File: src/rtl/mc_controller_seq.sv
// Multicycle control unit for NITC-RISC24: main FSM, ALU decode and PC enable.
// Handles memory wait states, LM/SM register-mask sequencing and illegal-opcode trap.
module mc_controller_seq #(
    parameter int OP_W  = 4,
    parameter int ALU_W = 3,
    parameter int NREG  = 8,
    parameter int IDX_W = 3
) (
    input  logic             clk,
    input  logic             reset,
    input  logic [OP_W-1:0]  op,
    input  logic             compare,
    input  logic             mem_ready,
    input  logic [NREG-1:0]  mask,
    output logic             pcen,
    output logic             memread,
    output logic             memwrite,
    output logic             irwrite,
    output logic             regwrite,
    output logic             alusrca,
    output logic             iord,
    output logic             memtoreg,
    output logic             regdst,
    output logic [1:0]       alusrcb,
    output logic [1:0]       pcsrc,
    output logic [ALU_W-1:0] alucontrol,
    output logic             addr_step,
    output logic [IDX_W-1:0] lmsm_idx,
    output logic             illegal,
    output logic [4:0]       state
);

    localparam logic [OP_W-1:0] OP_ADD  = OP_W'(4'b0000);
    localparam logic [OP_W-1:0] OP_ADDI = OP_W'(4'b0001);
    localparam logic [OP_W-1:0] OP_NAND = OP_W'(4'b0010);
    localparam logic [OP_W-1:0] OP_LW   = OP_W'(4'b0100);
    localparam logic [OP_W-1:0] OP_SW   = OP_W'(4'b0101);
    localparam logic [OP_W-1:0] OP_LM   = OP_W'(4'b0110);
    localparam logic [OP_W-1:0] OP_SM   = OP_W'(4'b0111);
    localparam logic [OP_W-1:0] OP_BEQ  = OP_W'(4'b1000);
    localparam logic [OP_W-1:0] OP_JAL  = OP_W'(4'b1001);
    localparam logic [OP_W-1:0] OP_JLR  = OP_W'(4'b1010);

    localparam logic [ALU_W-1:0] ALU_ADD  = ALU_W'(3'b000);
    localparam logic [ALU_W-1:0] ALU_SUB  = ALU_W'(3'b001);
    localparam logic [ALU_W-1:0] ALU_NAND = ALU_W'(3'b010);

    typedef enum logic [4:0] {
        S_FETCH    = 5'd0,
        S_DECODE   = 5'd1,
        S_RTEXE    = 5'd2,
        S_RTWB     = 5'd3,
        S_ITEXE    = 5'd4,
        S_ITWB     = 5'd5,
        S_MEMADR   = 5'd6,
        S_MEMRD    = 5'd7,
        S_MEMWB    = 5'd8,
        S_MEMWR    = 5'd9,
        S_BEQ      = 5'd10,
        S_JAL      = 5'd11,
        S_JLR      = 5'd12,
        S_LMSM_ADR = 5'd13,
        S_LMSM_RD  = 5'd14,
        S_LMSM_WB  = 5'd15,
        S_LMSM_WR  = 5'd16,
        S_ILL      = 5'd17
    } state_t;

    state_t          state_r;
    state_t          state_s;
    logic [NREG-1:0] mask_r;
    logic [NREG-1:0] mask_s;
    logic [NREG-1:0] mask_clr_s;
    logic            pcwrite_s;
    logic            branch_s;

    // Index of the lowest set bit; LM/SM transfers go in ascending register order.
    function automatic logic [IDX_W-1:0] lowest_idx(input logic [NREG-1:0] m);
        logic [IDX_W-1:0] idx;
        idx = {IDX_W{1'b0}};
        for (int i = NREG - 1; i >= 0; i--) begin
            if (m[i]) begin
                idx = IDX_W'(i);
            end else begin
                idx = idx;
            end
        end
        return idx;
    endfunction

    assign mask_clr_s = mask_r & (mask_r - {{(NREG-1){1'b0}}, 1'b1});

    // State and LM/SM mask registers; reset aborts any transfer in flight.
    always_ff @(posedge clk or negedge reset) begin
        if (!reset) begin
            state_r <= S_FETCH;
            mask_r  <= {NREG{1'b0}};
        end else begin
            state_r <= state_s;
            mask_r  <= mask_s;
        end
    end

    // Next-state and mask sequencing.
    always_comb begin
        state_s = state_r;
        mask_s  = mask_r;
        case (state_r)
            S_FETCH: begin
                if (mem_ready) begin
                    state_s = S_DECODE;
                end else begin
                    state_s = S_FETCH;
                end
            end
            S_DECODE: begin
                mask_s = mask;
                case (op)
                    OP_ADD, OP_NAND: state_s = S_RTEXE;
                    OP_ADDI:         state_s = S_ITEXE;
                    OP_LW, OP_SW:    state_s = S_MEMADR;
                    OP_LM, OP_SM:    state_s = S_LMSM_ADR;
                    OP_BEQ:          state_s = S_BEQ;
                    OP_JAL:          state_s = S_JAL;
                    OP_JLR:          state_s = S_JLR;
                    default:         state_s = S_ILL;
                endcase
            end
            S_RTEXE:  state_s = S_RTWB;
            S_ITEXE:  state_s = S_ITWB;
            S_MEMADR: begin
                if (op == OP_SW) begin
                    state_s = S_MEMWR;
                end else begin
                    state_s = S_MEMRD;
                end
            end
            S_MEMRD: begin
                if (mem_ready) begin
                    state_s = S_MEMWB;
                end else begin
                    state_s = S_MEMRD;
                end
            end
            S_MEMWR: begin
                if (mem_ready) begin
                    state_s = S_FETCH;
                end else begin
                    state_s = S_MEMWR;
                end
            end
            S_LMSM_ADR: begin
                if (mask_r == {NREG{1'b0}}) begin
                    state_s = S_FETCH;
                end else if (op == OP_SM) begin
                    state_s = S_LMSM_WR;
                end else begin
                    state_s = S_LMSM_RD;
                end
            end
            S_LMSM_RD: begin
                if (mem_ready) begin
                    state_s = S_LMSM_WB;
                end else begin
                    state_s = S_LMSM_RD;
                end
            end
            S_LMSM_WB: begin
                mask_s = mask_clr_s;
                if (mask_clr_s == {NREG{1'b0}}) begin
                    state_s = S_FETCH;
                end else begin
                    state_s = S_LMSM_RD;
                end
            end
            S_LMSM_WR: begin
                if (!mem_ready) begin
                    state_s = S_LMSM_WR;
                end else if (mask_clr_s == {NREG{1'b0}}) begin
                    mask_s  = mask_clr_s;
                    state_s = S_FETCH;
                end else begin
                    mask_s  = mask_clr_s;
                    state_s = S_LMSM_WR;
                end
            end
            S_RTWB, S_ITWB, S_MEMWB, S_BEQ, S_JAL, S_JLR, S_ILL: state_s = S_FETCH;
            default: state_s = S_FETCH;
        endcase
    end

    // Datapath control decode; only FETCH and LMSM_WR strobes wait on mem_ready.
    always_comb begin
        memread    = 1'b0;
        memwrite   = 1'b0;
        irwrite    = 1'b0;
        regwrite   = 1'b0;
        alusrca    = 1'b0;
        iord       = 1'b0;
        memtoreg   = 1'b0;
        regdst     = 1'b0;
        alusrcb    = 2'b00;
        pcsrc      = 2'b00;
        alucontrol = ALU_ADD;
        addr_step  = 1'b0;
        illegal    = 1'b0;
        pcwrite_s  = 1'b0;
        branch_s   = 1'b0;
        case (state_r)
            S_FETCH: begin
                memread   = 1'b1;
                alusrcb   = 2'b01;
                irwrite   = mem_ready;
                pcwrite_s = mem_ready;
            end
            S_DECODE: alusrcb = 2'b11;
            S_RTEXE: begin
                alusrca = 1'b1;
                if (op == OP_NAND) begin
                    alucontrol = ALU_NAND;
                end else begin
                    alucontrol = ALU_ADD;
                end
            end
            S_RTWB: begin
                regwrite = 1'b1;
                regdst   = 1'b1;
            end
            S_ITEXE, S_MEMADR: begin
                alusrca = 1'b1;
                alusrcb = 2'b10;
            end
            S_ITWB: regwrite = 1'b1;
            S_MEMRD, S_LMSM_RD: begin
                memread = 1'b1;
                iord    = 1'b1;
            end
            S_MEMWB: begin
                regwrite = 1'b1;
                memtoreg = 1'b1;
            end
            S_MEMWR: begin
                memwrite = 1'b1;
                iord     = 1'b1;
            end
            S_BEQ: begin
                alusrca    = 1'b1;
                alucontrol = ALU_SUB;
                branch_s   = 1'b1;
                pcsrc      = 2'b01;
            end
            S_JAL: begin
                regwrite  = 1'b1;
                pcwrite_s = 1'b1;
                pcsrc     = 2'b10;
            end
            S_JLR: begin
                regwrite  = 1'b1;
                pcwrite_s = 1'b1;
                pcsrc     = 2'b11;
            end
            S_LMSM_ADR: alusrca = 1'b1;
            S_LMSM_WB: begin
                regwrite  = 1'b1;
                memtoreg  = 1'b1;
                addr_step = 1'b1;
            end
            S_LMSM_WR: begin
                memwrite  = 1'b1;
                iord      = 1'b1;
                addr_step = mem_ready;
            end
            S_ILL: illegal = 1'b1;
            default: illegal = 1'b0;
        endcase
    end

    assign pcen     = pcwrite_s | (branch_s & compare);
    assign lmsm_idx = lowest_idx(mask_r);
    assign state    = state_r;

endmodule

File: config.mk
export PLATFORM = asap7
export DESIGN_NAME = mc_controller_seq
export DESIGN_NICKNAME = d
export VERILOG_FILES = /design/src/rtl/mc_controller_seq.sv
export SDC_FILE = /design/constraint.sdc
export NUM_CORES = 1
export LEC_CHECK = 0
export ABC_CLOCK_PERIOD_IN_PS = 305
export BUFFER_PORTS_ARGS = -buffer_cell BUFx2_ASAP7_75t_R
export CORE_ASPECT_RATIO = 1.25
export CORE_MARGIN = 2
export CORE_UTILIZATION = 35
export CORNER = BC
export CTS_CLUSTER_DIAMETER = 25
export DETAILED_ROUTE_END_ITERATION = 7
export PLACE_DENSITY = 0.69
export SETUP_SLACK_MARGIN = 40.0
export SLEW_MARGIN = 25
export SYNTH_ARGS = -nofsm -noshare
export SYNTH_HDL_FRONTEND = slang
export SYNTH_SLANG_ARGS = --single-unit
File: constraint.sdc
# times in ps, capacitances in fF
create_clock -name clk -period 305 [get_ports clk]
set_input_delay 45.75 -clock clk [delete_from_list [all_inputs] [get_ports clk]]
set_output_delay 45.75 -clock clk [all_outputs]
set_load 5 [all_outputs]
==> metrics.cfg, run 1 <==
[detailed_routing]
wl_per_cell_um=1.85
antenna_left=0
drt_pre_antenna_iters=4
drt-total-wl_um=561
viasPerCell=6.50
dr.first_iter.drc_count=95
dr_total_vias=1976
drc=0

[cts]
clockBufferDepth=2
cts_made_buffers=3
clock_latency_ps=31
cts.sinks=13
cts_tree=built
clkTransAtPathRegs_ps=19
htree_levels=1
root_buffer=BUFx2

[yosys]
yosys.area_share.simple=0.382
synthTopCellsByArea=DFFASRHQNx1 23%, AO21x1 11%, AND3x1 8.2%
synth-adder-area-share=0.00614
syn_inst=196
synth_comb_area_leader=simple AND/OR/NAND/NOR gates
yosysWarningCount=1
yosysUniqueCellTypes=34
synth_top_area_share=0.231
synthArstFlopShare=1.00
synth_xor_area_frac=0.0150
yosys_register_bits=13
ys_dominant_reg_cell=DFFASRHQNx1
ys_seq_area_frac=0.231
avgSynthCellArea_um2=0.109
synth-compound-area-share=0.256
yosysTopAreaCell=DFFASRHQNx1
syn_area_um2=21.4

[critical_path]
timing.critical_path.buf_inv=3
crit_family=simple AND/OR/NAND/NOR gates
crit_start=state[2]
crit_chain=BUFx6f, BUFx3, AND3x2, AND3x1, AND4x1, BUFx2
crit_path_start_kind=flop
reg2regPathDepth=7
crit_path_end=alucontrol[1]
reg2reg_to=state[3]
worstReg2RegStart=state[2]
cpPeakStageDelay_ps=44
crit_fanout=8
crit_path_end_kind=output pin
worstPathRequired_ps=259
critical_path_class=flop to output pin
cp.depth=6
reg2reg_slack_ps=79
critPathSlowestCell=DFFASRHQNx1
arrival_ps=210

[cells_and_area]
drive_gt1_frac=0.364
mostFrequentLayoutCells=44 x BUFx2, 28 x AO21x1, 20 x AND3x1, 19 x AND2x2, 18 x INVx1
final_common_cell=BUFx2
stdcell_area_um2=26.2
syn_to_final_growth_pct=22.6
diodes=0
fillers=327
fin_nets=259

[placement]
io_buffers=40
gp_congestion=0.574
hpwl_um=441
dpl_cell_area_um2=25.7

[status]
status=finished, final reports clean

[die]
num_rows=31
fp.dieH_um=12.7
die_area_um2=140
start_util=0.369
io_pins=42
die_width_um=11.0
core_area_um2=57.9

[min_path]
holdCritPathClass=primary input to asynchronous set/reset pin

[sta]
fin_tns_setup_ps=0
clock_skew_ps=1.88
slew_headroom=0.768
tightest_slew_ps=74.3
period_minus_slack_ps=256
drv_slew=0
hold_viol_final=0
finalCritPeriodShare=0.838
rsz0062_at_grt=false
setup_violations=0
max_freq_mhz=3910

[grt]
grt_max_degree=15
grt_pass1_vias=1756
track_usage=0.0475
grt_pass1_wl_um=893
overflow=0

[power]
power_density_nw_per_um2=29000
power_leakage_uw=0.0156
ir_drop_mv=3.78

[job]
maxCapViolCount=0

## power by group
part / internal, µW / switching [µW] / total [µW]
combinational: 262 / 307 / 569
sequential: 99.9 / 49.8 / 150
clock: 17.5 / 22.7 / 40.2
## how the worst min path moves through the flow
stage                           end  startpoint  depth (start not counted)  slack, ps
after floorplan           mask_r[0]       reset                          0         29
after global placement    mask_r[1]   mask_r[1]                          1         48
after detailed placement  mask_r[1]   mask_r[1]                          1         48
after CTS                 mask_r[6]       reset                          1         16
after global routing      mask_r[6]       reset                          1         15
final                     mask_r[7]       reset                          1         16
## per-layer routing
layer | GRT usage | vias up | share of wire | routed length (µm)
M7 | 0 | - | 0 | 0
M6 | 0 | 0 | 0 | 0
M5 | 0.0148 | 0 | 0.037 | 21
M4 | 0.0218 | 25 | 0.11 | 64
M3 | 0.0897 | 126 | 0.47 | 263
M2 | 0.105 | 1042 | 0.38 | 212
M1 | - | 783 | - | -
## per-stage QoR
stage | hold WS, ps | power (µW) | instances | utilization | worst slack (ps)
detailed placement | 48.1 | 715 | 299 | 0.445 | 77.1
CTS | 16.2 | 755 | 303 | 0.450 | 43.4
global route | 14.9 | 786 | 304 | 0.453 | 43.5
floorplan | 28.8 | 630 | 208 | - | 83.6
finish | 16.0 | 758 | 304 | 0.453 | 49.5
global placement | 48.0 | 714 | 299 | 0.445 | 80.2
## final cells by class
class	count	area, µm²	share of cell area
tie	14	0.612	0.0234
multi-input combinational	144	14.1	0.538
sequential	13	4.93	0.188
inverter	21	0.962	0.0367
timing repair buffer	46	3.50	0.134
clock buffer	4	0.292	0.0111
tap	62	1.81	0.0690
## synthesized netlist by cell type (all sizes together) (2+ instances only)
cell type   n
AO21       28
AND3       21
INV        21
AND2       19
BUF        16
AND4       14
DFFASRHQN  13
AO32       11
NOR2       11
NAND2      10
OA211       4
OR4         4
OR2         3
AO221       2
AOI21       2
OA21        2
OAI21       2
OR3         2
OR5         2
XOR2        2
## logic make-up (layout without fill, tap and decap cells)
| logic type | Yosys count | count (layout) |
|---|---|---|
| AND/OR/NAND/NOR | 88 | 88 |
| AO/OA/AOI/OAI | 53 | 53 |
| buffers and inverters | 37 | 71 |
| flip-flops | 13 | 13 |
| other | 2 | 14 |
| XOR/XNOR | 2 | 2 |
| adder cells (fa/ha/maj) | 1 | 1 |
## timing repair
action                                  in CTS  in global routing
hold buffers                                 0                  0
endpoints found under the setup margin       0                  3
resized for setup                            0                  1
setup buffers                                0                  1
## sequential cells by signal, summed over array words and instances (netlist names)
name,count
mask_r,8
state,5
No activity file was read; power rests on OpenSTA's default activity.
==> inputs of run 2 (changes only) <==
--- a/config.mk
+++ b/config.mk
@@ -5,7 +5,7 @@
 export SDC_FILE = /design/constraint.sdc
 export NUM_CORES = 1
 export LEC_CHECK = 0
-export ABC_CLOCK_PERIOD_IN_PS = 305
+export ABC_CLOCK_PERIOD_IN_PS = 230
 export BUFFER_PORTS_ARGS = -buffer_cell BUFx2_ASAP7_75t_R
 export CORE_ASPECT_RATIO = 1.25
 export CORE_MARGIN = 2
@@ -13,7 +13,7 @@
 export CORNER = BC
 export CTS_CLUSTER_DIAMETER = 25
 export DETAILED_ROUTE_END_ITERATION = 7
-export PLACE_DENSITY = 0.69
+export PLACE_DENSITY = 0.71
 export SETUP_SLACK_MARGIN = 40.0
 export SLEW_MARGIN = 25
 export SYNTH_ARGS = -nofsm -noshare
==> constraint.sdc (replaced) <==
# times in ps, capacitances in fF
create_clock -name clk -period 230 [get_ports clk]
set_input_delay 34.5 -clock clk [delete_from_list [all_inputs] [get_ports clk]]
set_output_delay 34.5 -clock clk [all_outputs]
set_load 5 [all_outputs]
==> run 2 against run 1 <==
The flow now finishes with violations (setup timing). Core utilization rose by 13 points. Hold slack worse by 12 ps. Via count is 19% higher. Worst setup slack worse by 52 ps. Register-to-register slack got worse by 64 ps.
==> metrics.cfg, run 2 (same netlist as run 1, synthesis figures left out) <==
[cells_and_area]
postLayoutCoreUtil=0.585  ; was 0.453
syn_to_final_growth_pct=58.5  ; was 22.6%
final_common_cell=BUFx3  ; was BUFx2
largest_reg_flops=8  ; unchanged
fillers=276  ; was 327
fin_nets=316  ; was 259
mostFrequentLayoutCells=55 x BUFx3, 28 x AO21x1, 26 x BUFx2, 26 x BUFx6f, 18 x AND3x1  ; was 44 x BUFx2, 28 x AO21x1, 20 x AND3x1, 19 x AND2x2, 18 x INVx1
regMostFlops=mask_r  ; unchanged
drive_gt1_frac=0.515  ; was 0.364
diodes=0  ; unchanged

[cts]
cts_made_buffers=3  ; unchanged
clkTransAtPathRegs_ps=19  ; about the same
clockBufferDepth=2  ; unchanged
root_buffer=BUFx2  ; unchanged
clock_latency_ps=32  ; was 31 ps
holdBufCountCts=0  ; unchanged
htree_levels=1  ; unchanged
cts_tree=built  ; unchanged
cts.sinks=13  ; unchanged

[job]
maxCapViolCount=0  ; unchanged

[sta]
drv_slew=0  ; unchanged
max_freq_mhz=4310
slew_headroom=0.846  ; was 0.768
finalCritPeriodShare=1.01
fin_ws_ps=-2.06  ; was 49.5 ps
rsz0062_at_grt=true  ; was false
period_minus_slack_ps=232
clock_skew_ps=2.46  ; was 1.88 ps
tightest_slew_ps=49.2  ; was 74.3 ps
hold_viol_final=0  ; unchanged
setup_violations=3  ; was 0

[min_path]
holdCritPathClass=primary input to asynchronous set/reset pin  ; unchanged

[die]
core_area_um2=57.9  ; unchanged
start_util=0.369  ; unchanged
io_pins=42  ; unchanged
die_area_um2=140  ; unchanged
num_rows=31  ; unchanged
die_width_um=11.0  ; unchanged
fp.dieH_um=12.7  ; unchanged

[detailed_routing]
viasPerCell=6.49  ; was 6.50
drt_pre_antenna_iters=4  ; unchanged
dr.first_iter.drc_count=66  ; was 95
wl_per_cell_um=1.90  ; was 1.85 µm
drc=0  ; unchanged
drt-total-wl_um=686  ; was 561 µm
antenna_left=0  ; unchanged
dr_total_vias=2343  ; was 1976

[critical_path]
crit_path_start_kind=flop  ; unchanged
worstPathRequired_ps=196  ; was 259 ps
arrival_ps=198  ; was 210 ps
crit_path_end_kind=output pin  ; unchanged
reg2regPathDepth=8  ; was 7
critical_path_class=flop to output pin  ; unchanged
crit_fanout=3  ; was 8
worstReg2RegStart=state[4]  ; was state[2]
reg2reg_slack_ps=15  ; was 79 ps
reg2reg_to=mask_r[4]  ; was state[3]

[placement]
pre_cts_ws_ps=24.7  ; was 77.1 ps
gp_congestion=0.589  ; was 0.574
hpwl_um=468  ; was 441 µm
io_buffers=40  ; unchanged

[grt]
grt_pass1_wl_um=1020  ; was 893 µm
track_usage=0.0546  ; was 0.0475
overflow=0  ; unchanged
grt_pass1_vias=2113  ; was 1756
top_usage_layer=M3  ; was M2
m4_usage=0.0255  ; was 0.0218
use_m2=0.110  ; was 0.105
grtUsagem3=0.111  ; was 0.0897
grt_max_degree=16  ; was 15

[power]
total_power_uw=1420  ; was 758 µW
ir_drop_mv=7.05  ; was 3.78 mV
power_leakage_uw=0.0245  ; was 0.0156 µW
power_density_nw_per_um2=42100  ; was 29000 nW/µm²

[status]
status=complete, but fails checks  ; was finished, final reports clean
violations=setup timing

==> run 2: changes by cell type in the layout (fill, tap and decap cells not counted), moves of 8 or more <==
cell and delta:
BUFx6f +25, AND2x4 +8, BUFx3 +50, AND2x2 -8, BUFx2 -18
==> run 2: cell type report <==
cell class / count / area [µm²] / share of cell area
inverter: 21 / 1.06 / 0.0314
tap: 62 / 1.81 / 0.0534
clock buffer: 4 / 0.292 / 0.00861
multi-input combinational: 144 / 14.9 / 0.441
tie: 14 / 0.612 / 0.0181
sequential: 13 / 4.93 / 0.146
timing repair buffer: 103 / 10.2 / 0.301
==> run 2: worst max path at each step <==
stage / from / endpoint / slack, ps / depth (start not counted)
after floorplan: state[2] / pcen / 29 / 5
after global placement: state[3] / iord / 25 / 6
after detailed placement: state[3] / iord / 25 / 6
after CTS: state[2] / pcen / -1 / 6
after global routing: state[1] / pcen / -7 / 6
final: state[3] / regwrite / -2 / 8
==> run 2: power by group <==
group	internal (µW)	switching, µW	total [µW]
combinational	661	544	1200
clock	23.2	30.3	53.5
sequential	132	34.0	166
total	816	609	1420
==> run 2: stage by stage <==
step	setup TNS, ps	hold WS [ps]	area (µm²)	cells
4_1_cts	-1.04	4.95	31.9	344
2_1_floorplan	0	17.6	22.1	208
6_report	-5.04	4.45	33.9	361
3_3_place_gp	0	39.0	26.5	306
5_1_grt	-37.3	3.91	33.9	361
3_5_place_dp	0	38.8	26.5	306
==> run 2: timing repair <==
action / 4_1_cts / 5_1_grt
pin swaps: 21 / 20
resized for setup: 72 / 9
setup buffers: 33 / 17
setup endpoints to repair: 32 / 33
hold endpoints to repair: 0 / 0
gates cloned: 1 / 0
==> run 2: per-layer routing <==
layer / up-vias / wire (µm)
M7: - / 0
M6: 0 / 0
M5: 0 / 23
M4: 18 / 97
M3: 194 / 330
M2: 1234 / 235
M1: 897 / -
==> run 2: worst max-delay path, stage by stage (launching register included) <==
cell	delay, ps
DFFASRHQNx1	51
BUFx3	18
INVx3	6
BUFx6f	12
AND2x2	13
AO21x1	16
AO22x1	19
AND2x2	15
BUFx6f	14
==> inputs of run 3 (changes only) <==
--- a/config.mk
+++ b/config.mk
@@ -11,6 +11,7 @@
 export CORE_MARGIN = 2
 export CORE_UTILIZATION = 35
 export CORNER = BC
+export CTS_BUF_LIST = BUFx8_ASAP7_75t_R
 export CTS_CLUSTER_DIAMETER = 25
 export DETAILED_ROUTE_END_ITERATION = 7
 export PLACE_DENSITY = 0.71
==> run 3 against run 2 <==
The flow still finishes with violations (setup timing). Fmax is 0.20% higher. First-iteration DRC count decreased by 1.5%. Total power grew 4.8%. Combinational power barely moved. Via count increased by 3.5%. Count of clock-buffer cells in the layout decreased by 1. Hold slack better by 0.76 ps. Critical path depth decreased by 2. Clock power up 72%. Critical path type unchanged.
==> metrics.cfg, run 3 (same netlist as run 1, synthesis figures left out) <==
[sta]
setup_violations=2  ; was 3
rsz0062_at_grt=true  ; unchanged
period_minus_slack_ps=232  ; about the same
hold_viol_final=0  ; unchanged
slew_headroom=0.849  ; was 0.846
fin_ws_ps=-1.59  ; was -2.06 ps
clock_skew_ps=0.999  ; was 2.46 ps
tightest_slew_ps=48.4  ; was 49.2 ps
drv_slew=0  ; unchanged
max_freq_mhz=4320  ; was 4310 MHz
finalCritPeriodShare=1.01  ; about the same

[detailed_routing]
wl_m2_um=229  ; was 235 µm
drt_pre_antenna_iters=4  ; unchanged
viasPerCell=6.64  ; was 6.49
dr.first_iter.drc_count=65  ; was 66
wl_m3_um=356  ; was 330 µm
wl_per_cell_um=1.97  ; was 1.90 µm
m4_length_um=110  ; was 97 µm
drt-total-wl_um=718  ; was 686 µm
drc=0  ; unchanged
antenna_left=0  ; unchanged
dr_total_vias=2425  ; was 2343

[placement]
hpwl_um=468  ; unchanged
io_buffers=40  ; unchanged
gp_congestion=0.589  ; unchanged
dp.cells=306  ; unchanged

[grt]
overflow=0  ; unchanged
grt_pass1_vias=2138  ; was 2113
grt_pass1_wl_um=1040  ; was 1020 µm
grt_max_degree=16  ; unchanged
track_usage=0.0553  ; was 0.0546

[cts]
cts_tree=built  ; unchanged
clockBufferDepth=2  ; unchanged
root_buffer=BUFx8  ; was BUFx2
htree_levels=1  ; unchanged
clock_latency_ps=33  ; was 32 ps
cts.sinks=13  ; unchanged
holdBufCountCts=0  ; unchanged
clkTransAtPathRegs_ps=10  ; was 19 ps
cts_made_buffers=3  ; unchanged

[job]
maxCapViolCount=0  ; unchanged

[power]
power_density_nw_per_um2=43300  ; was 42100 nW/µm²
power_frac_seq=0.112  ; was 0.117
power_frac_clock=0.062  ; was 0.038
p_int_uw=873  ; was 816 µW
combPwrFrac=0.826  ; was 0.846
total_power_uw=1490  ; was 1420 µW
switching_share=0.415  ; was 0.427
switchingPower_uw=620  ; was 609 µW
power_leakage_uw=0.0253  ; was 0.0245 µW
ir_drop_mv=6.88  ; was 7.05 mV

[cells_and_area]
largest_reg_flops=8  ; unchanged
final_cells=365  ; was 361
drive_gt1_frac=0.518  ; was 0.515
syn_to_final_growth_pct=61.6  ; was 58.5%
seq_area_um2=4.93  ; unchanged
multiInputGateArea_um2=14.9  ; about the same
mostFrequentLayoutCells=56 x BUFx3, 28 x AO21x1, 28 x BUFx6f, 23 x BUFx2, 18 x AND3x1  ; was 55 x BUFx3, 28 x AO21x1, 26 x BUFx2, 26 x BUFx6f, 18 x AND3x1
final_common_cell=BUFx3  ; unchanged
fillers=275  ; was 276
regMostFlops=mask_r  ; unchanged
fin_nets=320  ; was 316
diodes=0  ; unchanged

[die]
die_area_um2=140  ; unchanged
start_util=0.369  ; unchanged
num_rows=31  ; unchanged
die_width_um=11.0  ; unchanged
fp.dieH_um=12.7  ; unchanged
core_area_um2=57.9  ; unchanged
io_pins=42  ; unchanged

[critical_path]
crit_family=simple AND/OR/NAND/NOR gates  ; was flip-flops
crit_path_end_kind=output pin  ; unchanged
timing.critical_path.buf_inv=2  ; was 4
crit_path_start_kind=flop  ; unchanged
crit_fanout=4  ; was 3
crit_chain=BUFx3, AND3x1, AND4x2, AO21x1, OR2x2, BUFx6f  ; was BUFx3, INVx3, BUFx6f, AND2x2, AO21x1, AO22x1, AND2x2, BUFx6f
critical_path_class=flop to output pin  ; unchanged
cpPeakStageDelay_ps=52  ; was 51 ps
worstReg2RegStart=state[3]  ; was state[4]
crit_start=state[1]  ; was state[3]
critPathSlowestCell=DFFASRHQNx1  ; unchanged
worstPathRequired_ps=196  ; about the same
arrival_ps=197  ; was 198 ps

[status]
status=complete, but fails checks  ; unchanged
violations=setup timing  ; unchanged

[min_path]
holdCritPathClass=primary input to asynchronous set/reset pin  ; unchanged

==> run 3: worst paths after layout <==
| kind | endpoint | slack, ps | depth (start not counted) |
|---|---|---|---|
| max reg2reg | mask_r[4] | 13 | 9 |
| min in group clk | mask_r[1] | 15 | 3 |
| max in group asynchronous | mask_r[7] | 214 | 1 |
| max | pcen | -2 | 6 |
| min | mask_r[5] | 5 | 1 |
| min reg2reg | mask_r[1] | 52 | 2 |
==> run 3: final cells by class <==
class,instances,area share
repair buffers,107,0.309
well taps,62,0.0524
inverters,21,0.0308
tie cells,14,0.0177
clock inverters,1,0.00127
flip-flops and latches,13,0.143
multi-input cells,144,0.431
clock buffers,3,0.0152
==> run 3: per-stage QoR <==
step,setup WS [ps],hold WS (ps),utilization,setup TNS (ps),instance area [µm²]
after floorplan,29.0,17.6,-,0,22.1
after global placement,25.1,39.0,0.458,0,26.5
after detailed placement,24.7,38.8,0.458,0,26.5
after CTS,0.236,5.79,0.555,0,32.1
after global routing,-5.05,5.72,0.597,-22.5,34.5
final,-1.59,5.21,0.597,-2.25,34.5
==> run 3: routing by layer <==
metal  track usage  vias up  share of wire
M1               -      905              -
M2           0.108     1258           0.32
M3           0.117      239           0.50
M4          0.0267       23           0.15
M5          0.0156        0          0.029
M6               0        0              0
M7               0        -              0
==> run 3: power by group through the flow <==
stage                     sequential (µW)  clock [µW]  combinational (µW)
after global placement                185           0                 803
after detailed placement              186           0                 804
final                                 168        92.1                1230
after CTS                             166        92.9                1090
after floorplan                       187           0                 662
after global routing                  169        95.3                1270
==> run 3: worst reg2reg max path, stage delays in order (launching register included) <==
cell	delay, ps
DFFASRHQNx1	49
BUFx3	18
BUFx6f	12
AND3x4	20
BUFx6f	12
BUFx6f	12
AND3x4	22
BUFx6f	16
OAI21x1	16
AO222x2	35
==> run 3: timing repair <==
action                                 4_1_cts  5_1_grt
setup buffers                               36       18
setup endpoints to repair                   32       32
resized for setup                           57       24
cloned                                       1        0
pin swaps                                   20       19
endpoints found under the hold margin        0        0
